File: src/rtl/por_seq_pkg.sv
// Shared types and helpers for the power-on-reset sequencer.
// Holds the FSM state encoding and the short-mode counter step function.
package por_seq_pkg;

    typedef enum logic [2:0] {
        SYNC    = 3'd0,
        STARTUP = 3'd1,
        POR     = 3'd2,
        RELEASE = 3'd3,
        DONE    = 3'd4
    } state_t;

    localparam int SHORT_STEPS_LOG2 = 4;

    // Short mode fills the low (w-4) bits and then carries into the top nibble,
    // so a counter of width w (< 32) reaches all-ones in 16 steps from zero.
    function automatic logic [31:0] short_next(input logic [31:0] cnt, input int w);
        logic [31:0] lowmask;
        logic [31:0] allones;
        logic [31:0] ored;
        lowmask = (32'd1 << (w - SHORT_STEPS_LOG2)) - 32'd1;
        allones = (32'd1 << w) - 32'd1;
        ored    = cnt | lowmask;
        short_next = (ored == allones) ? allones : ored + 32'd1;
    endfunction

endpackage

File: src/rtl/por_seq_cnt.sv
// Saturating one-shot counter with synchronous clear and a short (16-step) test mode.
// Latency: o_term is registered state (all-ones); no backpressure.
module por_seq_cnt
    import por_seq_pkg::*;
#(
    parameter int W = 9
) (
    input  logic i_clk,
    input  logic i_rst_n,
    input  logic i_clr,
    input  logic i_en,
    input  logic i_short,
    output logic o_term
);

    logic [W-1:0] r_cnt;
    logic [W-1:0] w_nxt;

    assign o_term = &r_cnt;

    always_comb begin
        w_nxt = r_cnt;
        if (i_clr) begin
            w_nxt = '0;
        end else if (i_en) begin
            if (i_short) begin
                w_nxt = W'(short_next(32'(r_cnt), W));
            end else if (!o_term) begin
                w_nxt = r_cnt + 1'b1;
            end
        end
    end

    always_ff @(posedge i_clk or negedge i_rst_n) begin
        if (!i_rst_n) begin
            r_cnt <= '0;
        end else begin
            r_cnt <= w_nxt;
        end
    end

endmodule

File: src/rtl/por_seq.sv
// Power-on-reset sequencer: startup and POR one-shots, then ordered release of N_CH resets.
// Optional debug ports under POR_SEQ_DEBUG_EN; rst_n/por_unbuf/seq_done are flop outputs.
module por_seq
    import por_seq_pkg::*;
#(
    parameter int N_CH   = 4,
    parameter int ST_W   = 9,
    parameter int POR_W  = 15,
    parameter int GAP_W  = 6,
    parameter int TRIP_W = 3
) (
    input  logic                     osc_ck,
    input  logic                     pwup_filt,
    input  logic [TRIP_W-1:0]        otrip,
    input  logic                     force_pdn,
    input  logic                     force_rc_osc,
    input  logic                     force_short_oneshot,
    input  logic                     bod_trip,
    output logic                     osc_ena,
    output logic [(1<<TRIP_W)-1:0]   otrip_decoded,
    output logic                     force_pdnb,
    output logic                     por_unbuf,
    output logic [N_CH-1:0]          rst_n,
    output logic                     seq_done
`ifdef POR_SEQ_DEBUG_EN
    ,
    output logic                     osc_ck_256,
    output logic [2:0]               seq_state,
    output logic                     startup_timed_out,
    output logic                     por_timed_out
`endif
);

    localparam int              DEC_W  = 1 << TRIP_W;
    localparam logic [DEC_W-1:0] DEC_ONE = DEC_W'(1);
    localparam logic [N_CH-1:0]  CH_ONE  = N_CH'(1);

    state_t          r_state;
    state_t          w_state_nxt;
    logic [2:0]      r_sync;
    logic [1:0]      r_bod;
    logic            w_bod;
    logic            w_st_term;
    logic            w_por_term;
    logic            w_gap_term;
    logic [N_CH-1:0] r_rst_n;
    logic [N_CH-1:0] w_rst_nxt;
    logic            r_por;
    logic            r_done;

    always_ff @(posedge osc_ck or negedge pwup_filt) begin
        if (!pwup_filt) begin
            r_sync <= '0;
            r_bod  <= '0;
        end else begin
            r_sync <= {r_sync[1:0], 1'b1};
            r_bod  <= {r_bod[0], bod_trip};
        end
    end

    assign w_bod = r_bod[1];

    por_seq_cnt #(.W(ST_W)) u_st_cnt (
        .i_clk   (osc_ck),
        .i_rst_n (pwup_filt),
        .i_clr   (r_state != STARTUP),
        .i_en    (1'b1),
        .i_short (force_short_oneshot),
        .o_term  (w_st_term)
    );

    // A held brownout pins the POR count at zero so the full POR time restarts on release.
    por_seq_cnt #(.W(POR_W)) u_por_cnt (
        .i_clk   (osc_ck),
        .i_rst_n (pwup_filt),
        .i_clr   ((r_state != POR) || w_bod),
        .i_en    (1'b1),
        .i_short (force_short_oneshot),
        .o_term  (w_por_term)
    );

    por_seq_cnt #(.W(GAP_W)) u_gap_cnt (
        .i_clk   (osc_ck),
        .i_rst_n (pwup_filt),
        .i_clr   ((r_state != RELEASE) || w_gap_term),
        .i_en    (1'b1),
        .i_short (force_short_oneshot),
        .o_term  (w_gap_term)
    );

    always_comb begin
        w_state_nxt = r_state;
        case (r_state)
            SYNC:    if (r_sync[2]) w_state_nxt = STARTUP;
            STARTUP: if (w_st_term) w_state_nxt = POR;
            POR: begin
                if (w_bod)           w_state_nxt = POR;
                else if (w_por_term) w_state_nxt = RELEASE;
            end
            RELEASE: begin
                if (w_bod)                  w_state_nxt = POR;
                else if (r_rst_n[N_CH-1])   w_state_nxt = DONE;
            end
            DONE:    if (w_bod) w_state_nxt = POR;
            default: w_state_nxt = SYNC;
        endcase
    end

    // Channels release as a thermometer: bit 0 on entry, one more per gap expiry.
    always_comb begin
        w_rst_nxt = '0;
        case (w_state_nxt)
            RELEASE: begin
                if (r_state != RELEASE) w_rst_nxt = CH_ONE;
                else if (w_gap_term)    w_rst_nxt = (r_rst_n << 1) | CH_ONE;
                else                    w_rst_nxt = r_rst_n;
            end
            DONE:    w_rst_nxt = '1;
            default: w_rst_nxt = '0;
        endcase
    end

    always_ff @(posedge osc_ck or negedge pwup_filt) begin
        if (!pwup_filt) begin
            r_state <= SYNC;
            r_rst_n <= '0;
            r_por   <= 1'b0;
            r_done  <= 1'b0;
        end else begin
            r_state <= w_state_nxt;
            r_rst_n <= w_rst_nxt;
            r_por   <= (w_state_nxt == POR);
            r_done  <= (w_state_nxt == DONE);
        end
    end

    assign rst_n         = r_rst_n;
    assign por_unbuf     = r_por;
    assign seq_done      = r_done;
    assign force_pdnb    = ~force_pdn;
    assign otrip_decoded = DEC_ONE << otrip;
    assign osc_ena       = force_rc_osc | (pwup_filt & ~r_done);

`ifdef POR_SEQ_DEBUG_EN
    logic [6:0] r_div;
    logic       r_ck256;
    logic       r_st_to;
    logic       r_por_to;

    always_ff @(posedge osc_ck or negedge pwup_filt) begin
        if (!pwup_filt) begin
            r_div    <= '0;
            r_ck256  <= 1'b0;
            r_st_to  <= 1'b0;
            r_por_to <= 1'b0;
        end else begin
            if (!r_sync[2]) begin
                r_div   <= '0;
                r_ck256 <= 1'b0;
            end else begin
                r_div <= r_div + 7'd1;
                if (r_div == 7'd127) r_ck256 <= ~r_ck256;
            end
            if (w_st_term)  r_st_to  <= 1'b1;
            if (w_por_term) r_por_to <= 1'b1;
        end
    end

    assign osc_ck_256        = r_ck256;
    assign seq_state         = r_state;
    assign startup_timed_out = r_st_to;
    assign por_timed_out     = r_por_to;
`endif

endmodule
File: config.mk
export PLATFORM = ihp-sg13g2
export DESIGN_NAME = por_seq
export DESIGN_NICKNAME = d
export VERILOG_FILES = /design/src/rtl/por_seq_pkg.sv /design/src/rtl/por_seq_cnt.sv /design/src/rtl/por_seq.sv
export SDC_FILE = /design/constraint.sdc
export NUM_CORES = 1
export LEC_CHECK = 0
export CORE_MARGIN = 20
export CORE_UTILIZATION = 60
export DETAILED_ROUTE_END_ITERATION = 7
export DONT_BUFFER_PORTS = 1
export GPL_TIMING_DRIVEN = 0
export PLACE_DENSITY = 0.79
export SETUP_SLACK_MARGIN = 0.3
export SYNTH_ARGS = -nofsm -noshare
export SYNTH_HDL_FRONTEND = slang
export SYNTH_SLANG_ARGS = --single-unit
File: constraint.sdc
create_clock -name osc_ck -period 1.91 [get_ports osc_ck]
set_clock_uncertainty 0.2 [all_clocks]
set_input_delay 0.2865 -clock osc_ck [delete_from_list [all_inputs] [get_ports osc_ck]]
set_output_delay 0.2865 -clock osc_ck [all_outputs]
set_load 0.02 [all_outputs]
==> results of run 1 <==
[layout make-up]
type	instances	area, um^2	share of cell area
plain buffers	5	52.6	0.0122
clock buffers	9	131	0.0302
clock inverters	5	27.2	0.00630
inverters	15	81.6	0.0189
multi-input cells	173	1720	0.398
flip-flops and latches	43	2110	0.487
tie cells	1	7.26	0.00168
repair buffers	15	198	0.0458
[stage by stage]
stage,instances,total power [W],worst slack [ps],cell area [um^2]
2_1_floorplan,237,0.00138,650,3960
3_3_place_gp,237,0.00140,410,3960
3_5_place_dp,242,0.00140,242,4000
4_1_cts,262,0.00178,302,4240
5_1_grt,266,0.00185,309,4320
6_report,266,0.00179,441,4320
[layer usage]
layer	wire (um)	track usage	vias to the layer above
Metal5	0	0	-
Metal2	3370	0.159	805
Metal1	-	-	914
Metal4	73	0	0
Metal3	2840	0.0942	18
[state kept, by name, indices dropped and copies added (netlist names)]
signal,flops
u_gap_cnt.r_cnt,6
por_unbuf,1
u_por_cnt.r_cnt,15
u_st_cnt.r_cnt,9
rst_n,4
seq_done,1
r_sync,3
r_state,2
r_bod,2
[cell families (layout without fill, tap and decap cells)]
logic type,Yosys count,after routing
other cells,1,1
simple gates,103,103
buf+inv,20,49
xor+xnor,12,12
compound gates,58,58
flops,43,43
[cells in the final DEF, fill, tap and decap left out, types with 9 or more instances in the layout]
cell,instances
a21oi_1,24
and2_1,9
buf_1,10
buf_4,9
dfrbpq_1,43
inv_1,20
nand2_1,16
nand3_1,10
nor2_1,11
nor3_1,11
o21ai_1,24
[critical path, delay by kind of cell, from the launching register on]
kind | cells | cell delay, ps
simple gates | 3 | 590
flops | 1 | 240
compound gates | 2 | 190
buf+inv | 1 | 130
[worst paths after layout]
kind,slack (ps),to,cells after the start,from
max reg2reg,440,rst_n[0],6,u_por_cnt.r_cnt[0]
min in group osc_ck,120,u_st_cnt.r_cnt[8],2,u_st_cnt.r_cnt[8]
max,440,rst_n[0],6,u_por_cnt.r_cnt[0]
max in group asynchronous,1000,u_st_cnt.r_cnt[3],1,pwup_filt
min reg2reg,120,u_st_cnt.r_cnt[8],2,u_st_cnt.r_cnt[8]
min,80,rst_n[1],1,pwup_filt
[what timing repair did]
item                                   4_1_cts  5_1_grt
setup endpoints to repair                    5       13
gates resized for setup                      0        3
setup buffers                                2        2
hold buffers                                 4        2
pin swaps                                    1        0
endpoints found under the hold margin       47       38
[power groups by stage]
stage	Sequential, W	Clock [W]	Combinational (W)
finish	0.00131	0.000378	0.000104
global placement	0.00132	0	0.0000753
global route	0.00131	0.000425	0.000116
floorplan	0.00131	0	0.0000649
CTS	0.00131	0.000387	0.0000876
detailed placement	0.00132	0	0.0000800
==> results.md, run 1 <==
- Final worst path period share: 0.769
- Diode count: 0
- Die ar.: 14700 um^2
- Synth top area cells: dfrbpq_1 (53%), a21oi_1 (5.5%), o21ai_1 (5.5%), nand2_1 (2.9%), xor2_1 (2.9%)
- Final setup violation count: 0
- Avg WL per Cell: 23.6 um
- Tightest Pin Transition: 349 ps
- Arrival @ worst endpoint: 1350 ps
- Htree depth: 3
- Final Max Slew Viols: 0
- Hold_ws: 75.7 ps
- VDD IR-drop max: 0.00272 V
- Seq/Total Area, Yosys: 0.532
- Post-synth top area share: 0.532
- Vias in the first global route: 1727
- Post-DR vias/cell: 6.53
- Total track usage: 0.0613
- #FFs+latches synth: 43
- Synthesis Warnings: 1
- Synth area leader: dfrbpq_1
- Share of cells above drive strength 1: 0.0714
- Num CTS Buffers: 9
- Die Wd: 121 um
- Clock buffer depth: 2
- Pre-antenna DRT Iters: 4
- Final hold vios: 0
- Clk sink count: 43
- Tap cells: 0
- Via Count: 1737
- Post-synthesis cell type count: 29
- Largest family of logic cells by synthesized area: simple AND/OR/NAND/NOR gates
- Synthesized instance count: 237
- Combinational Power Share: 0.058
- Avg Cell Area, Syn: 16.7 um^2
- Syn nets: 246
- Pint: 0.00150 W
- Worst Path Class, Setup: flop to flop
- Post-Syn Area: 3960 um^2
- Mux cell area share after synthesis: 0
- Pins over their fanout limit: 1
- CP Cell Sequence: nand4_1 > nor2_2 > and2_1 > a221oi_1 > buf_2 > o21ai_1
- Row count: 20
- CTS tree: done
- 1st-iter DRT viols: 118
- Fmax: 681 MHz
- CORE AREA: 6100 um^2
- Fill count: 281
- Slowest stage cell on the critical path: nand4_1
- Required time of the critical path: 1790 ps
- Worst slew margin: 0.861
- Initial antenna violation count: 0
- Initial Util: 0.650
- Min-Delay Path Class: input port to async pin
- Drt drc: 0
- Complex-gate fraction of the synthesized area: 0.143
- CP Max Fanout: 6
- Violated checks: max-fanout violations
- Remaining antenna violation count: 0
- Max-cap violations: 0
- HPWL Detailed: 4310 um
- Largest net degree at the start of global routing: 45
- Simple-gate share of the synthesized area: 0.245
- Final net count: 272
- IO Count: 25
- Setup TNS: 0 ps
- Routed WL: 6290 um
- Startpoint Class: flop
- CP peak stage delay: 270 ps
- GPL Wtd Cong: 0.518
- RSZ-0062 raised after global routing: false
- XOR/XNOR share of the synthesized area: 0.0440
- Seq pwr share: 0.730
- Port bufs: 0
- Synth Flop Type: dfrbpq_1
- Cell with the most instances after synthesis: dfrbpq_1
- Worst Setup End Kind: flop
- Area Overhead vs Synth: 9.07%
- Pwr/cell area: 414 nW/um^2
- Post-synth top cells: dfrbpq_1 (43), a21oi_1 (24), o21ai_1 (24), nand2_1 (16), inv_1 (15)
- Sw frac: 0.159
- Final core occ: 0.709
- Sw Pwr: 0.000284 W
- Minimum clock period: 1470 ps
- Clock Latency Late Sink: 220 ps
- CTS Root Cell: buf_4
- Congestion Overflow GR: 0
- CTS clk-pin slew, worst paths: 40 ps
- Die height: 121 um
- Leakage: 133 nW
- Status: finished, violations left
- First-pass GRT wire length: 10100 um
- Clk network pwr share: 0.211
Power figures use the tool's default switching activity.
==> run 2, diff against run 1 <==
- clock period: 1.91 -> 1.4 ns (I/O delays scaled with it)
==> run 2 against run 1 <==
Compared with the run above:
- utilization is 6.8 points higher
- the flow finishes with violations (negative hold slack)
- combinational power is 63% higher
- sequential cell count stayed put
- clock power is 44% higher
- first-iteration DRC count is 22% lower
- routed wire length is 13% higher
- non-clock buffer count is 33 higher
- worst hold slack worse by 190 ps
- setup slack worse by 350 ps
- highest routed layer unchanged
- maximum frequency is 12% higher
- total power is 40% higher
==> results.md, run 2 (synthesized netlist as in run 1, its figures left out) <==
- Initial antenna violation count: 0 (unchanged)
- Worst Path Class, Setup: flop to flop
- CTS Root Cell: buf_4
- CP Launch Point: u_st_cnt.r_cnt[0]
- Die Wd: 121 um (unchanged)
- Clock Latency Late Sink: 230 ps (about the same)
- Min-Delay Path Class: input port to async pin
- GPL Wtd Cong: 0.522 (+0.75%)
- Row count: 20 (unchanged)
- Share of cells above drive strength 1: 0.229 (+0.158)
- HPWL Detailed: 4270 um (-0.99%)
- Wire length on Metal3: 3050 um (+7.3%)
- CP peak stage delay: 200 ps (-70 ps)
- Routed WL: 7080 um (+13%)
- Congestion Overflow GR: 0 (unchanged)
- Combinational Power Share: 0.068 (+0.010)
- CP delay by family, top: simple AND/OR/NAND/NOR gates
- Final worst path period share: 0.935 (+0.166)
- Status: finished, violations left
- Num CTS Buffers: 9 (unchanged)
- Highest Signal Layer: Metal4
- CP Cell Sequence: nand4_1 > nor3_2 > a221oi_1 > buf_2 > or2_1 > o21ai_1
- Port bufs: 0 (unchanged)
- Final Max Slew Viols: 0 (unchanged)
- Max-cap violations: 0 (unchanged)
- Minimum clock period: 1310 ps (-160 ps)
- Buf+Inv Stages, Crit Path: 1 (unchanged)
- WL Metal4: 207 um (+180%)
- 1st-iter DRT viols: 92 (-22%)
- Post-DR vias/cell: 6.29 (-3.7%)
- Pint: 0.00209 W (+39%)
- Capture point of the worst path: rst_n[0]
- Most frequent cells in the layout: buf_1 (32), dfrbpq_1 (29), o21ai_1 (24)
- Register Area: 2130 um^2 (+1.2%)
- CP Max Fanout: 5 (-1)
- Worst reg2reg path endpoint: rst_n[0]
- Startpoint Class: flop
- Biggest regs: u_por_cnt.r_cnt (15), u_st_cnt.r_cnt (9), u_gap_cnt.r_cnt (6)
- Final net count: 305 (+12%)
- Final setup violation count: 0 (unchanged)
- Number of cells on the critical path: 6 (unchanged)
- Largest net degree at the start of global routing: 45 (unchanged)
- Number of flip-flops in the largest register: 15 (unchanged)
- Drt drc: 0 (unchanged)
- R2R depth: 6 (unchanged)
- Tightest Pin Transition: 352 ps (+2.51 ps)
- VDD IR-drop max: 0.00220 V (-19%)
- Fmax: 764 MHz (+12%)
- Avg WL per Cell: 23.5 um (-0.51%)
- CORE AREA: 6100 um^2 (unchanged)
- Hold_ws: -118 ps (-193 ps)
- Tap cells: 0 (unchanged)
- Worst slew margin: 0.860 (-0.00100)
- Die ar.: 14700 um^2 (unchanged)
- Setup WS pre-CTS: -292 ps (-535 ps)
- Die height: 121 um (unchanged)
- RSZ-0062 raised after global routing: true
- Leakage: 121 nW (-9.4%)
- Pre-antenna DRT Iters: 4 (unchanged)
- Reg with most FFs: u_por_cnt.r_cnt
- Sw Pwr: 0.000400 W (+41%)
- First-pass GRT wire length: 11000 um (+8.7%)
- Pwr/cell area: 527 nW/um^2 (+27%)
- Total track usage: 0.0683 (+0.00705)
- Worst Setup End Kind: flop
- CTS tree: done
- Clock buffer depth: 2 (unchanged)
- Seq pwr share: 0.713 (-0.017)
- Diode count: 0 (unchanged)
- CTS Hold Buffers Added: 1 (-3)
- CTS clk-pin slew, worst paths: 50 ps (about the same)
- Htree depth: 3 (unchanged)
- Final WS setup: 91.0 ps (-350 ps)
- Required time of the critical path: 1300 ps (-490 ps)
- Leading cell type in the layout, fill and taps excluded: buf_1
- Reg2Reg Launch Point: u_st_cnt.r_cnt[0]
- Pins over their fanout limit: 0 (-1)
- Via Count: 1893 (+9.0%)
- Remaining antenna violation count: 0 (unchanged)
- R2R setup slack: 90 ps (-350 ps)
- Final core occ: 0.776 (+0.0676)
- Area Overhead vs Synth: 19.5%
- Multi-input gate area: 1810 um^2 (+5.4%)
- IO Count: 25 (unchanged)
- Fill count: 224 (-20%)
- Clk network pwr share: 0.219 (+0.008)
- Violated checks: negative hold slack
- Sw frac: 0.161 (+0.00191)
- Final hold vios: 45 (+45)
- Slowest stage cell on the critical path: dfrbpq_2
- Metal2 WL: 3820 um (+13%)
- Arrival @ worst endpoint: 1210 ps (-140 ps)
- Vias in the first global route: 1854 (+7.4%)
- Clk sink count: 43 (unchanged)
- Initial Util: 0.650 (unchanged)
-- run 2: cell types whose count changed in the layout (fill, tap and decap cells not counted), moves of 4 or more --
cell	change
nor3_2	+4
a21oi_1	-4
dlygate4sd3_1	-4
buf_1	+22
buf_2	+13
a21oi_2	+4
nor3_1	-4
dfrbpq_2	+14
dfrbpq_1	-14
-- run 2: how the worst min path moves through the flow --
stage	end	slack, ps	depth (start not counted)
final	rst_n[1]	-120	0
after global placement	r_bod[1]	-20	0
after detailed placement	r_bod[1]	-20	0
after CTS	r_sync[0]	-120	0
after floorplan	r_bod[1]	-20	0
after global routing	rst_n[1]	-130	0
-- run 2: repair_timing --
action                     4_1_cts  5_1_grt
hold endpoints to repair        44       43
setup buffers                   37        5
gates resized for setup         38       16
setup endpoints to repair       32       38
pin swaps                       15       15
-- run 2: cell type report --
cell class / count / share of cell area
inverters: 15 / 0.0184
flip-flops and latches: 43 / 0.450
plain buffers: 5 / 0.0119
repair buffers: 48 / 0.0989
tie cells: 1 / 0.00153
clock buffers: 11 / 0.0307
clock inverters: 5 / 0.00575
multi-input cells: 173 / 0.383
-- run 2: power groups by stage --
| stage | registers, W | clock network [W] | logic [W] |
|---|---|---|---|
| after global routing | 0.00178 | 0.000604 | 0.000188 |
| after CTS | 0.00178 | 0.000556 | 0.000159 |
| after global placement | 0.00180 | 0 | 0.000103 |
| final | 0.00178 | 0.000546 | 0.000170 |
| after floorplan | 0.00179 | 0 | 0.0000886 |
| after detailed placement | 0.00180 | 0 | 0.000108 |
-- run 2: layer usage --
layer,up-vias,GRT usage
Metal5,-,0
Metal4,0,0
Metal3,45,0.109
Metal2,867,0.171
Metal1,981,-
-- run 2: through the flow --
step	area [um^2]	TNS (ps)	hold WS, ps	instances	total power, W
6_report	4730	0	-118	301	0.00249
2_1_floorplan	3980	0	-16.4	237	0.00188
3_3_place_gp	3980	-181	-16.2	237	0.00190
5_1_grt	4730	0	-134	301	0.00257
3_5_place_dp	4020	-2060	-15.8	242	0.00191
4_1_cts	4650	0	-117	296	0.00249
==> run 3, diff against run 2 <==
- TNS_END_PERCENT: unset -> 10
- clock period: 1.4 -> 1.65 ns (I/O delays scaled with it)
==> run 3 against run 2 <==
Compared with the run above:
- cell area decreased by 4.4%
- sequential share of layout area increased by 1.7 points
- sequential cell count unchanged
- via count decreased by 4.5%
- critical endpoint is now u_por_cnt.r_cnt[9]
- sequential power decreased by 15%
- combinational power decreased by 27%
- the run ends with max-fanout violations unresolved
- clock power decreased by 20%
- routed wire length decreased by 7.3%
- critical path depth increased by 6
- utilization decreased by 3.4 points
- first-iteration DRC count decreased by 3.3%
==> results.md, run 3 (synthesized netlist as in run 1, its figures left out) <==
- Vias in the first global route: 1773 (-4.4%)
- Clock buffer depth: 2 (unchanged)
- RSZ-0062 raised after global routing: true
- R2R setup slack: 270 ps (+180 ps)
- Final worst path period share: 0.835 (-0.0998)
- Worst Path Class, Setup: flop to flop
- IO Count: 25 (unchanged)
- Clk sink count: 43 (unchanged)
- 1st-iter DRT viols: 89 (-3.3%)
- CP delay by family, top: buffers and inverters
- Diode count: 0 (unchanged)
- Max-cap violations: 0 (unchanged)
- Most frequent cells in the layout: dfrbpq_1 (39), a21oi_1 (24), o21ai_1 (24)
- Remaining antenna violation count: 0 (unchanged)
- Fmax: 726 MHz (-5.0%)
- Tap cells: 0 (unchanged)
- First-pass GRT wire length: 10600 um (-3.7%)
- Final hold vios: 0 (-100%)
- Reg2Reg Launch Point: r_state[1]
- Number of cells on the critical path: 12 (+6)
- Via Count: 1807 (-4.5%)
- Reg with most FFs: u_por_cnt.r_cnt
- Min-Delay Path Class: flop to flop
- Sw Pwr: 0.000332 W (-17%)
- GPL Wtd Cong: 0.518 (-0.75%)
- Avg WL per Cell: 23.4 um (-0.35%)
- Final Cell Area: 4530 um^2 (-4.4%)
- Final setup violation count: 0 (unchanged)
- Clk network pwr share: 0.212 (-0.007)
- CP Max Fanout: 6 (+1)
- Hold Path Sink: u_st_cnt.r_cnt[7]
- CTS clk-pin slew, worst paths: 50 ps (about the same)
- VDD IR-drop max: 0.00460 V (+110%)
- HP Start: u_st_cnt.r_cnt[7]
- Die Wd: 121 um (unchanged)
- CTS tree: done
- Worst reg2reg path endpoint: u_por_cnt.r_cnt[9]
- Pre-antenna DRT Iters: 4 (unchanged)
- Die ar.: 14700 um^2 (unchanged)
- Status: finished, violations left
- Pins over their fanout limit: 1 (+1)
- CP Cell Sequence: buf_8 > buf_16 > nor2b_2 > nand2_2 > buf_1 > buf_1 > buf_1 > buf_2 > buf_2 > buf_1 > buf_1 > nor2_2
- Congestion Overflow GR: 0 (unchanged)
- Port bufs: 0 (unchanged)
- Post-DR vias/cell: 6.45 (+2.6%)
- Final Max Slew Viols: 0 (unchanged)
- Most used cell, CP: buf_1
- Initial Util: 0.650 (unchanged)
- Sw frac: 0.160 (-0.000645)
- Die height: 121 um (unchanged)
- Final net count: 286 (-6.2%)
- Num CTS Buffers: 9 (unchanged)
- Hold_ws: 117 ps (+235 ps)
- CORE AREA: 6100 um^2 (unchanged)
- Arrival @ worst endpoint: 1280 ps (+70 ps)
- Row count: 20 (unchanged)
- Combinational Power Share: 0.060 (-0.008)
- DP Area: 4000 um^2 (-0.41%)
- Startpoint Class: flop
- Drt drc: 0 (unchanged)
- Seq pwr share: 0.729 (+0.016)
- Total track usage: 0.0643 (-0.00406)
- Slowest stage cell on the critical path: dfrbpq_1
- R2R depth: 12 (+6)
- Worst slew margin: 0.861 (+0.00100)
- Area Overhead vs Synth: 14.2%
- Share of cells above drive strength 1: 0.121 (-0.108)
- Violated checks: max-fanout violations
- Pint: 0.00174 W (-17%)
- Hold Path Depth: 2
- Leakage: 125 nW (+3.7%)
- Buf+Inv Stages, Crit Path: 9 (+8)
- Initial antenna violation count: 0 (unchanged)
- Largest net degree at the start of global routing: 45 (unchanged)
- Pwr/cell area: 458 nW/um^2 (-13%)
- Biggest regs: u_por_cnt.r_cnt (15), u_st_cnt.r_cnt (9), u_gap_cnt.r_cnt (6)
- Required time of the critical path: 1560 ps (+260 ps)
- HPWL Detailed: 4310 um (+1.0%)
- CTS Root Cell: buf_4
- Routed WL: 6560 um (-7.3%)
- Minimum clock period: 1380 ps (+69.0 ps)
- Htree depth: 3 (unchanged)
- Clock Latency Late Sink: 220 ps (about the same)
- Worst Setup End Kind: flop
- Leading cell type in the layout, fill and taps excluded: dfrbpq_1
- CP peak stage delay: 190 ps (about the same)
- Tightest Pin Transition: 349 ps (-2.51 ps)
- Number of flip-flops in the largest register: 15 (unchanged)
==> run 3: changes by cell type in the layout (fill, tap and decap cells not counted), moves of 3 or more <==
cell / delta
buf_1: -14
buf_2: -10
dfrbpq_1: +10
dfrbpq_2: -10
a21oi_1: +4
a21oi_2: -4
dlygate4sd3_1: +4
nor3_1: +3
nor3_2: -3
==> run 3: what timing repair did <==
item	4_1_cts	5_1_grt
hold endpoints to repair	47	43
setup buffers	15	3
pin swaps	4	2
hold buffers	4	2
endpoints found under the setup margin	19	18
resized for setup	10	11
==> run 3: power by group through the flow <==
stage | combinational, W | clock [W] | sequential (W)
CTS | 0.000103 | 0.000449 | 0.00151
global placement | 0.0000871 | 0 | 0.00153
finish | 0.000124 | 0.000439 | 0.00151
global route | 0.000136 | 0.000492 | 0.00152
floorplan | 0.0000752 | 0 | 0.00152
detailed placement | 0.0000926 | 0 | 0.00153
==> run 3: how the worst max path moves through the flow <==
| stage | start | to | slack, ps |
|---|---|---|---|
| floorplan | u_por_cnt.r_cnt[0] | u_por_cnt.r_cnt[10] | 390 |
| global placement | u_st_cnt.r_cnt[6] | por_unbuf | 150 |
| detailed placement | r_state[1] | rst_n[0] | -20 |
| CTS | r_state[0] | rst_n[0] | 300 |
| global route | r_state[1] | u_por_cnt.r_cnt[9] | 220 |
| finish | r_state[1] | u_por_cnt.r_cnt[9] | 270 |
==> run 3: through the flow <==
stage	total power [W]	util	setup WS, ps	setup TNS (ps)	cells
after global routing	0.00215	0.743	217	0	280
after global placement	0.00162	0.650	150	0	237
final	0.00207	0.743	272	0	280
after detailed placement	0.00162	0.656	-17.7	-36.8	242
after floorplan	0.00160	-	390	0	237
after CTS	0.00206	0.719	302	0	275
==> run 3: worst register-to-register path, stage by stage (launching register included) <==
cell	delay, ps
dfrbpq_1	190
buf_8	80
buf_16	70
nor2b_2	110
nand2_2	70
buf_1	80
buf_1	60
buf_1	70
buf_2	80
buf_2	80
buf_1	70
buf_1	70
nor2_2	40
==> run 3: layout make-up <==
cell class | instances | area, um^2
Buffer | 5 | 54.4
Inverter | 15 | 81.6
Clock inverter | 5 | 27.2
Sequential cell | 43 | 2110
Timing Repair Buffer | 29 | 365
Tie cell | 1 | 7.26
Fill cell | 263 | 1570
Clock buffer | 9 | 131
Multi-Input combinational cell | 173 | 1750
==> run 3: routing by layer <==
metal	vias to the layer above	wire (um)	global-route usage
Metal1	944	-	-
Metal2	824	3550	0.168
Metal3	39	2820	0.0975
Metal4	0	188	0
Metal5	-	0	0
